File: config.mk
export PLATFORM = ihp-sg13g2
export DESIGN_NAME = regfile_param
export DESIGN_NICKNAME = d
export VERILOG_FILES = /design/src/rtl/regfile_param.sv
export SDC_FILE = /design/constraint.sdc
export NUM_CORES = 1
export LEC_CHECK = 0
export ABC_AREA = 1
export BUFFER_PORTS_ARGS = -buffer_cell sg13g2_buf_2
export CORE_MARGIN = 20
export CORE_UTILIZATION = 35
export DETAILED_ROUTE_END_ITERATION = 10
export PLACE_DENSITY_LB_ADDON = 0.25
export SYNTH_ARGS = -nofsm -noshare
export SYNTH_HDL_FRONTEND = slang
export SYNTH_SLANG_ARGS = --single-unit
File: constraint.sdc
create_clock -name clk -period 4.3 [get_ports clk]
set_input_delay 0.43 -clock clk [delete_from_list [all_inputs] [get_ports clk]]
set_output_delay 0.43 -clock clk [all_outputs]
set_load 0.005 [all_outputs]
File: src/rtl/regfile_param.sv
// regfile_param: parametrised datapath register file with HI/LO halves,
// a status register and a sequential spill engine for context save.
//
// Ports:
//   clk, rst                clock and synchronous active-high reset
//   rs_addr/rs_data         read port A (combinational, write-through bypass)
//   rt_addr/rt_data         read port B (combinational, write-through bypass)
//   wr_en/wr_addr/wr_data   write port; wr_data[DW] is the ALU carry-out
//   hilo_mode               00 hold, 01 HI+LO, 10 LO only, 11 HI only
//   flag_upd/sr             status load enable / status {Z,N,C,V} in bits 3:0
//   hi, lo                  half-word registers (zero-extended)
//   spill_*                 register stream to data RAM over valid/ready
//
// Spill FSM states:
//   state  | meaning
//   S_IDLE | waiting for spill_start
//   S_SEND | presenting beat idx, waiting for spill_ready
//   S_DONE | last beat accepted, spill_done pulse
module regfile_param #(
   parameter int DW   = 16,
   parameter int NREG = 8,
   parameter int AW   = 3
) (
   input  logic          clk,
   input  logic          rst,
   input  logic [AW-1:0] rs_addr,
   input  logic [AW-1:0] rt_addr,
   output logic [DW-1:0] rs_data,
   output logic [DW-1:0] rt_data,
   input  logic          wr_en,
   input  logic [AW-1:0] wr_addr,
   input  logic [DW:0]   wr_data,
   input  logic [1:0]    hilo_mode,
   input  logic          flag_upd,
   output logic [15:0]   sr,
   output logic [DW-1:0] hi,
   output logic [DW-1:0] lo,
   input  logic          spill_start,
   output logic          spill_busy,
   output logic          spill_valid,
   input  logic          spill_ready,
   output logic [AW-1:0] spill_addr,
   output logic [DW-1:0] spill_data,
   output logic          spill_done
);

   localparam int H = DW / 2;

   typedef enum logic [1:0] {
      S_IDLE,
      S_SEND,
      S_DONE
   } spill_state_t;

   logic [DW-1:0] r [NREG];

   spill_state_t  state_q, state_d;
   logic [AW-1:0] idx_q, idx_d;
   logic          spill_ld;
   logic [AW-1:0] spill_rd_addr;
   logic [DW-1:0] spill_rd_val;

   // Read ports: out-of-range addresses read 0, otherwise a same-cycle
   // write to the addressed register is forwarded.
   always_comb begin
      rs_data = '0;
      rt_data = '0;
      if (int'(rs_addr) < NREG)
         rs_data = (wr_en && wr_addr == rs_addr) ? wr_data[DW-1:0] : r[rs_addr];
      if (int'(rt_addr) < NREG)
         rt_data = (wr_en && wr_addr == rt_addr) ? wr_data[DW-1:0] : r[rt_addr];
   end

   // Register the engine will capture next: r[0] when starting, r[idx+1]
   // on a transfer. The bypass makes a same-edge write land in the beat.
   always_comb begin
      spill_rd_addr = (state_q == S_IDLE) ? '0 : idx_q + AW'(1);
      spill_rd_val  = '0;
      if (int'(spill_rd_addr) < NREG)
         spill_rd_val = (wr_en && wr_addr == spill_rd_addr) ? wr_data[DW-1:0]
                                                             : r[spill_rd_addr];
   end

   always_ff @(posedge clk) begin
      if (rst) begin
         for (int i = 0; i < NREG; i++) r[i] <= DW'(i);
      end else if (wr_en && int'(wr_addr) < NREG) begin
         r[wr_addr] <= wr_data[DW-1:0];
      end
   end

   always_ff @(posedge clk) begin
      if (rst) begin
         hi <= '0;
         lo <= '0;
         sr <= '0;
      end else begin
         if (hilo_mode == 2'b01 || hilo_mode == 2'b11)
            hi <= {{(DW-H){1'b0}}, wr_data[DW-1:H]};
         if (hilo_mode == 2'b01 || hilo_mode == 2'b10)
            lo <= {{(DW-H){1'b0}}, wr_data[H-1:0]};
         if (flag_upd)
            sr <= {12'b0, (rs_data == rt_data), (rt_data > rs_data),
                   wr_data[DW], wr_data[DW]};
      end
   end

   always_ff @(posedge clk) begin
      if (rst) begin
         state_q    <= S_IDLE;
         idx_q      <= '0;
         spill_data <= '0;
      end else begin
         state_q <= state_d;
         idx_q   <= idx_d;
         if (spill_ld) spill_data <= spill_rd_val;
      end
   end

   always_comb begin
      state_d     = state_q;
      idx_d       = idx_q;
      spill_ld    = 1'b0;
      spill_valid = 1'b0;
      spill_busy  = 1'b0;
      spill_done  = 1'b0;
      spill_addr  = '0;
      case (state_q)
         S_IDLE: begin
            if (spill_start) begin
               state_d  = S_SEND;
               idx_d    = '0;
               spill_ld = 1'b1;
            end
         end
         S_SEND: begin
            spill_valid = 1'b1;
            spill_busy  = 1'b1;
            spill_addr  = idx_q;
            if (spill_ready) begin
               if (int'(idx_q) == NREG - 1) begin
                  state_d = S_DONE;
               end else begin
                  idx_d    = idx_q + AW'(1);
                  spill_ld = 1'b1;
               end
            end
         end
         S_DONE: begin
            spill_busy = 1'b1;
            spill_done = 1'b1;
            state_d    = S_IDLE;
         end
         default: state_d = S_IDLE;
      endcase
   end

endmodule

After elaboration in Yosys (flattened, before gate mapping)
Memories as Yosys holds them, arrays and structs flattened. A register that Yosys moved wholly into a read port is not among the register bits. Cells that the tools add are included.

Bits in writable memories: 128. Bits in registers: 25. Memories kept: 1. Input port bits: 34. Output and inout port bits: 102. Word-level logic and storage cells: 58.

Mux-type cells: 27. Add/sub/neg operators: 1. Reduce and logical (&&, ||, !) cells: 10. $lt $le $gt $ge: 1. Equal/unequal tests: 13.

Memory list: r (words 8, bits a word 16, rd ports 3, clocked after memory_dff 1, wr ports 8, RTL line 55) `logic [DW-1:0] r [NREG];`.

Operator list (number): $mux 16 (3); $mux 3 (6); $eq 16x16->1 (1); $gt 16x16->1 (1); $reduce_or 16->1 (1); $mux 1 (12); $ne 2x2->1 const B (4); $eq 2x2->1 const B (3); $eq 3x3->1 (2); $mux 2 (3); $pmux 3 s2 (1); $eq 2x1->1 const B (2); $pmux 2 s2 (1); $reduce_and 4->1 (1); $add 3x1->3 const B (1); $eq 3x1->1 const B (1); $reduce_and 3->1 (1); $logic_and 1x1->1 (2); $logic_not 2->1 (1); $logic_or 1x1->1 (2); $pmux 1 s2 (1); $reduce_bool 2->1 (1); $reduce_or 2->1 (1).

Depth between registers and ports, before layout
Gate-level depths: netlist (run 1).

Depth in word-level cells: 5. Gate-level depth with buffers: 22. Depth with buffers taken out: 19.

Worst setup path after synthesis (run 1)
Ideal clock, no wire load.

Kind: input -> register. From: input port wr_addr[0]. To: register sr[2]. Data arrival time: 1.568 ns. Setup slack: 2.608 ns. Stages on the path: 18. Library setup time: 0.125 ns. Required time: 4.175 ns. Path buffers: 3. Cell sequence: buf_8 xor2_1 nor2_2 nand2_2 buf_16 inv_16 buf_16 nand2_2 nor2b_2 nand2_1 nand2_1 nor2_2 nand2_2 nor3_2 nor2_1 nand2_2 nand2_2 a21oi_2.

Longest elaborated chain between the ends: 4. Elaborated cells on any way between the ends: 7. Classes of those cells: order compare (1); eq/ne (2); mux (2); reduce/logical (2).

Ends and longest elaborated chain: from (decl) (RTL line 31) `input logic [AW-1:0] wr_addr,`; $eq 3x3->1 (RTL line 69) `rs_data = (wr_en && wr_addr == rs_addr) ? wr_data[DW-1:0] : r[rs_addr];`; $logic_and 1x1->1 (RTL line 69); $mux 16 (RTL line 69); named net rs_data[6] (RTL line 28) `output logic [DW-1:0] rs_data,`; $gt 16x16->1 (RTL line 103) `sr <= {12'b0, (rs_data == rt_data), (rt_data > rs_data),`; to (signal assigned) (RTL line 103); to (decl) (RTL line 35) `output logic [15:0] sr,`.

The timed path passes the listed nets, and every way through them passes these cells. A chain may end at the register's enable or synchronous reset.

Final worst setup path (run 1)
From: input port rs_addr[2]. To: output port rs_data[9].

Longest elaborated chain between the ends: 3. Elaborated cells on any way between the ends: 4. Classes of those cells: eq/ne (1); mux (1); reduce/logical (1); memory (1).

Ends and longest elaborated chain: from (decl) (RTL line 26) `input logic [AW-1:0] rs_addr,`; parallel branches: the longest is 2 deep, another holds $mem_v2 8x16; $mux 16 (*) (RTL line 69); to (decl) (RTL line 28).

Mark *: on every way between the ends.

==> impl_metrics.json, run 1 <==
{
  "skew_ns": 0.00686,
  "drtIter0Drc": 739,
  "grt_use_total": 0.0994,
  "cts_hold_buf": 0,
  "status": "finished, violations left",
  "cts_htree_levels": 5,
  "p_clk_frac": 0.381,
  "setup_tns_ns": 0,
  "synthCells": 1743,
  "syn_area_per_cell_um2": 12.8,
  "nets": 2147,
  "grt_max_degree": 17,
  "yosysSeqAreaShare": 0.370,
  "rows": 65,
  "cts_setup_buffers": 0,
  "postRouteAntennaNets": 0,
  "yosys-top-cells-area": "dfrbpq_1 37%, nand2_1 15%, nand3_1 9.0%",
  "reg2reg_from": "idx_q[0]",
  "overflow": 0,
  "grt_pass1_wl_um": 94600,
  "worst_hold_slack_ns": 0.226,
  "drv_fanout": 1,
  "power_density_mw_per_mm2": 176,
  "synth_most_common_cell": "nand2_1",
  "rrSetupSlack_ns": 1.99,
  "vias_per_cell": 5.90,
  "power_mw": 4.46,
  "first_pass_iters": 5,
  "cts_max_path_buffers": 3,
  "start_util": 0.360,
  "yosysTopAreaCell": "dfrbpq_1",
  "ir_drop_uv": 12400,
  "switching_share": 0.223,
  "tightestPinTransition_ns": 0.461,
  "fin_crit_sh": 0.563,
  "place_congestion": 0.528,
  "nFillCells": 4089,
  "ioPinCount": 136,
  "route.detailed.drc": 0,
  "numCtsBuffers": 49,
  "pwr-share-seq": 0.493,
  "synthSimpleGateAreaFrac": 0.327,
  "die_area_mm2": 0.0853,
  "cap_violations": 0,
  "synth_cell_types": 34,
  "synth_xor_area_frac": 0.00457,
  "final_cell_count_no_fill": 2119,
  "fin_util": 0.409,
  "clk_latency_ns": 0.38,
  "grt_pass1_vias": 12500,
  "hold_path_class": "input pin to flop",
  "antennaDiodeCount": 0,
  "ys_top_cells_by_count": "459 x nand2_1, 221 x nand3_1, 219 x o21ai_1",
  "pwr-share-comb": 0.126,
  "cp-end-kind": "output pin",
  "die_w_um": 292,
  "dpl_cell_area_mm2": 0.0237,
  "pre_cts_slack_ns": 1.72,
  "die_y_um": 292,
  "synth_warnings": 1,
  "antenna_found_initial": 0,
  "cts_resized": 0,
  "critPathMaxFanout": 8,
  "p_int_mw": 3.46,
  "clock-sinks": 168,
  "multi_input_area_mm2": 0.0109,
  "ys_seq_elements": 168,
  "violations": "max-fanout violations",
  "seqCellArea_mm2": 0.00823,
  "hold_violations": 0,
  "routed_wl_um": 65300,
  "dp.cells": 2062,
  "cts-root-buf": "buf_8",
  "tap-cell-count": 0,
  "setup_viol": 0,
  "worst_slack_ns": 1.88,
  "area_growth_pct": 13.7,
  "io_buffers": 107,
  "synth_top_area_frac": 0.370,
  "synth_comb_area_leader": "simple AND/OR/NAND/NOR gates",
  "leakagePower_nw": 2360,
  "layout-drive-gt1-share": 0.125,
  "clk_pin_slew_ns": 0.03,
  "fmax_ghz": 0.413,
  "dp_hpwl_um": 52900,
  "slew_headroom": 0.816,
  "power_switching_uw": 993,
  "final-max-slew-violation-count": 0,
  "rsz0062_at_grt": "no",
  "core_area_mm2": 0.0618,
  "syn_area_mm2": 0.0222,
  "synth_compound_area_frac": 0.160,
  "min_from": "wr_data[16]",
  "muxShareOfSynthArea": 0,
  "crit_start": "rs_addr[2]",
  "ys.flop_type": "dfrbpq_1",
  "crit_path_start_kind": "input pin",
  "crit_arrival_ns": 1.99,
  "wl_per_cell_um": 30.8,
  "fin_crit_ns": 2.42,
  "crit_type": "input pin to output pin",
  "cts_tree": "built",
  "num_vias": 12500,
  "required_ns": 3.87,
  "final_area_mm2": 0.0253
}
[layer usage]
| layer | global-route usage | wire length (um) | up-vias |
|---|---|---|---|
| Metal4 | 0.00217 | 2600 | 6 |
| Metal5 | 0 | 35 | - |
| Metal2 | 0.210 | 28500 | 5763 |
| Metal1 | - | - | 6337 |
| Metal3 | 0.187 | 34200 | 405 |
[cells in the final DEF (no fill, tap or decap), types with 3 or more instances in the layout]
| cell | n |
|---|---|
| nor3_2 | 5 |
| nand3_1 | 221 |
| nor2_2 | 17 |
| tielo | 28 |
| nor2b_1 | 19 |
| o21ai_1 | 219 |
| buf_16 | 16 |
| buf_1 | 170 |
| nand2_1 | 459 |
| a21oi_1 | 131 |
| xor2_1 | 5 |
| nand2b_1 | 18 |
| tiehi | 168 |
| a22oi_1 | 30 |
| dfrbpq_1 | 168 |
| inv_1 | 143 |
| nor2b_2 | 15 |
| inv_8 | 6 |
| inv_2 | 6 |
| nand2_2 | 53 |
| nor2_1 | 66 |
| buf_2 | 107 |
| buf_8 | 33 |
| nand3b_1 | 3 |
[registers in the layout, indices dropped and copies added (netlist names)]
| name | flops |
|---|---|
| state_q | 2 |
| lo | 8 |
| idx_q | 3 |
| r | 128 |
| hi | 8 |
| sr | 3 |
| spill_data | 16 |
[power by group through the flow]
stage / clock network (mW) / registers [mW] / logic [mW]
3_5_place_dp: 0 / 2.22 / 0.556
6_report: 1.70 / 2.20 / 0.560
2_1_floorplan: 0 / 2.21 / 0.393
5_1_grt: 1.77 / 2.20 / 0.629
3_3_place_gp: 0 / 2.22 / 0.552
4_1_cts: 1.70 / 2.20 / 0.558
[cell families (layout without fill, tap and decap cells)]
| family | count (synthesis) | after routing |
|---|---|---|
| and+or+nand+nor | 880 | 880 |
| AOI/OAI and AO/OA | 384 | 384 |
| buffers and inverters | 302 | 484 |
| DFF | 168 | 168 |
| xor gates and xnor gates | 7 | 7 |
| other | 2 | 196 |
[path summary, 6_finish.rpt]
kind | end | cells past startpoint
hold / removal | sr[1] | 3
setup reg to reg | spill_data[6] | 15
hold reg to reg | r[0][2] | 2
setup / recovery | rs_data[9] | 12
[critical path, stage by stage]
cell     delay (ns)
buf_2          0.09
inv_8          0.04
buf_1          0.13
buf_1          0.22
buf_1          0.21
buf_1          0.21
nand2_1        0.08
nand3_1        0.05
nand3_1        0.17
nor2b_1        0.12
nor2b_1        0.11
buf_2          0.12
[final cells by class]
class	count	share of cell area
clock inverters	8	0.00172
clock buffers	49	0.0595
flip-flops and latches	168	0.326
tie cells	196	0.0563
repair buffers	277	0.0872
inverters	150	0.0373
multi-input cells	1271	0.432
(Power assumes the default switching activity.)
==> inputs of run 2 (changes only) <==
==> constraint.sdc (replaced) <==
create_clock -name clk -period 2.1 [get_ports clk]
set_input_delay 0.21 -clock clk [delete_from_list [all_inputs] [get_ports clk]]
set_output_delay 0.21 -clock clk [all_outputs]
set_load 0.005 [all_outputs]
==> run 2 against run 1 <==
Net effect:
- the run still ends with max-fanout violations unresolved
- sequential power increased by 100%
- sequential share of layout area fell by 0.65 points
- first-iteration DRC count fell by 0.41%
- combinational power rose by 110%
- clock skew is 0.0057 ns higher
- flip-flop and latch count is the same
- critical path type is now flop to flop
- largest cell class unchanged
- highest routed layer unchanged
==> impl_metrics.json, run 2 (synthesis gave the netlist of run 1 again) <==
{
  "rrSetupSlack_ns": 0.26,
  "cp-end-kind": "flop",
  "first_pass_iters": 5,
  "place_congestion": 0.561,
  "crit_path_cell_trace": "inv_1, nor3_2, nor2_2, inv_1, nor2_2, buf_8, buf_2, buf_1, a21oi_1, a21oi_1, a22oi_1, a21oi_1, a22oi_1, nor2_1",
  "cpLargestDelayFamily": "compound AO/OA/AOI/OAI gates",
  "regToRegEndpoint": "spill_data[9]",
  "setup_tns_ns": 0,
  "final_cell_mix": "459 x nand2_1, 221 x nand3_1, 219 x o21ai_1",
  "die_w_um": 292,
  "top_regs": "r (128), spill_data (16)",
  "ioPinCount": 136,
  "tightestPinTransition_ns": 0.467,
  "final_common_cell": "nand2_1",
  "drv_fanout": 1,
  "regMostFlops": "r",
  "cts_tree": "built",
  "start_util": 0.360,
  "crit_arrival_ns": 2.09,
  "tap-cell-count": 0,
  "worst_hold_slack_ns": 0.0592,
  "rows": 65,
  "rsz0062_at_grt": "no",
  "route.detailed.drc": 0,
  "critPathMaxFanout": 8,
  "skew_ns": 0.0125,
  "leakagePower_nw": 2350,
  "status": "finished, violations left",
  "slew_headroom": 0.814,
  "largest_register_ffs": 128,
  "io_buffers": 107,
  "power_density_mw_per_mm2": 355,
  "fin_util": 0.417,
  "numCtsBuffers": 49,
  "crit_path_start_kind": "flop",
  "min_from": "spill_ready",
  "vias_per_cell": 5.90,
  "dp_hpwl_um": 54400,
  "cts_htree_levels": 5,
  "clk_pin_slew_ns": 0.03,
  "min_to": "state_q[0]",
  "grt_max_degree": 17,
  "clk_latency_ns": 0.38,
  "reg2reg_from": "idx_q[0]",
  "wl_per_cell_um": 30.9,
  "fin_crit_sh": 0.875,
  "path_buf_inv": 5,
  "required_ns": 2.36,
  "core_area_mm2": 0.0618,
  "crit_start": "idx_q[0]",
  "antenna_found_initial": 0,
  "cp_common_cell": "a21oi_1",
  "final_area_mm2": 0.0258,
  "grt_pass1_wl_um": 96500,
  "die_y_um": 292,
  "num_vias": 12700,
  "drtIter0Drc": 736,
  "violations": "max-fanout violations",
  "routed_wl_um": 66700,
  "fmax_ghz": 0.544,
  "grt_use_total": 0.101,
  "crit_type": "flop to flop",
  "cts_max_path_buffers": 3,
  "layout-drive-gt1-share": 0.140,
  "die_area_mm2": 0.0853,
  "overflow": 0,
  "final-max-slew-violation-count": 0,
  "cap_violations": 0,
  "nets": 2184,
  "hold_violations": 0,
  "fin_crit_ns": 1.84,
  "cpMaxStageDelayCell": "dfrbpq_1",
  "area_growth_pct": 16.0,
  "grt_pass1_vias": 12900,
  "hold_path_class": "input pin to flop",
  "clock-sinks": 168,
  "cts-root-buf": "buf_8",
  "setup_viol": 0,
  "dpl_cell_area_mm2": 0.0242,
  "r2r_cells": 14,
  "hold_path_depth": 3,
  "antennaDiodeCount": 0,
  "max_stage_delay_ns": 0.21,
  "postRouteAntennaNets": 0,
  "ir_drop_uv": 8740
}
[run 2: cell types whose count changed in the layout (fill, tap and decap cells not counted), sizes merged]
cell and delta:
buf +35, dlygate4sd3 +2
[run 2: worst max path at each step]
stage / endpoint / slack (ns) / cells past startpoint
detailed placement: sr[2] / 0.06 / 19
global route: spill_data[9] / 0.06 / 14
global placement: sr[2] / 0.06 / 19
CTS: spill_data[12] / 0.14 / 13
floorplan: sr[2] / 0.63 / 18
finish: spill_data[9] / 0.26 / 14
[run 2: area by class of cell]
| cell class | count | area (um2) |
|---|---|---|
| fill | 4037 | 36000 |
| timing repair buffer | 314 | 2720 |
| sequential | 168 | 8230 |
| multi-input combinational | 1271 | 10900 |
| clock inverter | 8 | 43.5 |
| inverter | 150 | 943 |
| tie | 196 | 1420 |
| clock buffer | 49 | 1500 |
[run 2: worst register-to-register path: stages, from the launching register on]
cell,delay (ns)
dfrbpq_1,0.21
inv_1,0.10
nor3_2,0.15
nor2_2,0.13
inv_1,0.06
nor2_2,0.05
buf_8,0.10
buf_2,0.12
buf_1,0.15
a21oi_1,0.10
a21oi_1,0.09
a22oi_1,0.21
a21oi_1,0.11
a22oi_1,0.09
nor2_1,0.04
[run 2: layer usage]
layer / GRT usage / routed length, um / vias to the layer above
Metal1: - / - / 6418
Metal2: 0.219 / 29700 / 5884
Metal3: 0.187 / 34100 / 406
Metal4: 0.00187 / 2800 / 11
Metal5: 0 / 114 / -
[run 2: report_power, final]
part / switching, mW / total, mW / internal (mW)
sequential: 0.0581 / 4.50 / 4.44
clock: 1.18 / 3.46 / 2.27
combinational: 0.800 / 1.20 / 0.404
[run 2: timing repair]
action	4_1_cts	5_1_grt
gates resized for setup	0	0
setup endpoints to repair	0	5
hold endpoints to repair	1	0
hold buffers	2	0
setup buffers	0	1
[run 2: metrics by stage]
stage | setup slack [ns] | power (mW) | instances
final | 0.263 | 9.16 | 2156
after global routing | 0.0631 | 9.46 | 2156
after CTS | 0.138 | 9.17 | 2155
after detailed placement | 0.0553 | 5.73 | 2096
after global placement | 0.0575 | 5.71 | 2096
after floorplan | 0.628 | 5.32 | 1937
==> inputs of run 3 (changes only) <==
==> constraint.sdc (replaced) <==
create_clock -name clk -period 2.3 [get_ports clk]
set_input_delay 0.23 -clock clk [delete_from_list [all_inputs] [get_ports clk]]
set_output_delay 0.23 -clock clk [all_outputs]
set_load 0.005 [all_outputs]
==> run 3 against run 2 <==
Net effect:
- the run still ends with max-fanout violations unresolved
- first-iteration DRC count grew 16%
- non-clock buffer count shrank 21
- setup slack gained 0.059 ns
- largest cell class unchanged
- clock power shrank 9.8%
- critical path depth shrank 1
- combinational power shrank 11%
- hold slack gained 0.025 ns
==> impl_metrics.json, run 3 (synthesis gave the netlist of run 1 again) <==
{
  "grt_max_degree": 17,
  "skew_ns": 0.00814,
  "die_area_mm2": 0.0853,
  "status": "finished, violations left",
  "final_cell_count_no_fill": 2135,
  "max_stage_delay_ns": 0.24,
  "tightestPinTransition_ns": 0.441,
  "first_pass_iters": 5,
  "fin_crit_ns": 1.98,
  "core_area_mm2": 0.0618,
  "final_cell_mix": "459 x nand2_1, 221 x nand3_1, 219 x o21ai_1",
  "ioPinCount": 136,
  "cap_violations": 0,
  "grt_pass1_vias": 12800,
  "layout-drive-gt1-share": 0.131,
  "drtIter0Drc": 854,
  "crit_end": "spill_data[12]",
  "top_regs": "r (128), spill_data (16)",
  "hold_path_class": "input pin to flop",
  "routed_wl_um": 66300,
  "die_w_um": 292,
  "start_util": 0.360,
  "cts_htree_levels": 5,
  "power_density_mw_per_mm2": 326,
  "rsz0062_at_grt": "no",
  "dp.cells": 2077,
  "tap-cell-count": 0,
  "cp_common_cell": "a21oi_1",
  "cts_tree": "built",
  "place_congestion": 0.558,
  "slew_headroom": 0.824,
  "final-max-slew-violation-count": 0,
  "crit_path_cell_trace": "inv_1, nor3_2, nor2_2, inv_1, nor2_2, buf_1, buf_1, a21oi_1, a21oi_1, a22oi_1, a21oi_1, a22oi_1, nor2_1",
  "r2r_cells": 13,
  "numCtsBuffers": 49,
  "crit_arrival_ns": 2.23,
  "wl_per_cell_um": 31.0,
  "crit_start": "idx_q[0]",
  "cpMaxStageDelayCell": "buf_1",
  "fmax_ghz": 0.506,
  "regMostFlops": "r",
  "clk_pin_slew_ns": 0.03,
  "leakagePower_nw": 2360,
  "fin_crit_sh": 0.860,
  "postRouteAntennaNets": 0,
  "antennaDiodeCount": 0,
  "die_y_um": 292,
  "clock-sinks": 168,
  "nets": 2163,
  "hold_violations": 0,
  "critPathMaxFanout": 8,
  "route.detailed.drc": 0,
  "ir_drop_uv": 7540,
  "setup_viol": 0,
  "violations": "max-fanout violations",
  "cts_max_path_buffers": 3,
  "clk_latency_ns": 0.38,
  "drv_fanout": 1,
  "rows": 65,
  "regToRegEndpoint": "spill_data[12]",
  "crit_type": "flop to flop",
  "dp_hpwl_um": 54200,
  "required_ns": 2.55,
  "io_buffers": 107,
  "cp-end-kind": "flop",
  "grt_pass1_wl_um": 95900,
  "vias_per_cell": 5.98,
  "area_growth_pct": 14.5,
  "cts-root-buf": "buf_8",
  "setup_tns_ns": 0,
  "largest_register_ffs": 128,
  "cts_setup_buffers": 0,
  "grt_use_total": 0.101,
  "rrSetupSlack_ns": 0.32,
  "final_common_cell": "nand2_1",
  "reg2reg_from": "idx_q[0]",
  "num_vias": 12800,
  "overflow": 0,
  "antenna_found_initial": 0,
  "crit_path_start_kind": "flop"
}
-- run 3: changes by cell type in the layout (fill, tap and decap cells not counted), sizes merged --
cell and change:
buf -20, dlygate4sd3 -1
-- run 3: worst min path at each step --
stage | startpoint | to | slack (ns) | cells after the start
CTS | spill_ready | state_q[0] | 0.04 | 3
global route | spill_ready | state_q[0] | 0.05 | 3
global placement | r[0][10] | r[0][10] | 0.28 | 2
detailed placement | r[0][10] | r[0][10] | 0.28 | 2
finish | flag_upd | sr[1] | 0.08 | 2
floorplan | r[0][0] | r[0][0] | 0.27 | 2
-- run 3: per-layer routing --
metal   routed length [um]  vias up  GRT usage
Metal3               34200      491      0.189
Metal4                3150       28    0.00227
Metal2               28500     5878      0.212
Metal1                   -     6364          -
Metal5                 350        -   0.000845
-- run 3: layout make-up --
| cell class | count | area [um2] |
|---|---|---|
| clock buffer | 49 | 1500 |
| clock inverter | 8 | 43.5 |
| fill | 4046 | 36300 |
| inverter | 150 | 943 |
| multi-input combinational | 1271 | 10900 |
| sequential | 168 | 8230 |
| tie | 196 | 1420 |
| timing repair buffer | 293 | 2380 |
-- run 3: where the power goes --
part,internal [mW],switching [mW]
combinational,0.348,0.719
clock,2.08,1.05
sequential,4.06,0.0565
total,6.48,1.82
-- run 3: what timing repair did --
| item | CTS | global route |
|---|---|---|
| endpoints found under the hold margin | 1 | 0 |
| hold buffers | 1 | 0 |
| endpoints found under the setup margin | 0 | 0 |
| gates resized for setup | 0 | 0 |
-- run 3: critical path, delay by kind of cell (launching register included) --
family,cells,cell delay [ns]
AO/OA/AOI/OAI,5,0.52
buffers and inverters,4,0.60
flip-flops,1,0.21
AND/OR/NAND/NOR,4,0.51
-- run 3: stage by stage --
stage | total power, mW | setup slack, ns | utilization | area, um2 | hold slack, ns
6_report | 8.30 | 0.323 | 0.412 | 25500 | 0.0845
5_1_grt | 8.58 | 0.122 | 0.412 | 25500 | 0.0496
3_5_place_dp | 5.20 | 0.183 | 0.387 | 23900 | 0.284
2_1_floorplan | 4.86 | 0.808 | - | 23600 | 0.268
3_3_place_gp | 5.19 | 0.229 | 0.387 | 23900 | 0.279
4_1_cts | 8.31 | 0.346 | 0.412 | 25500 | 0.0394
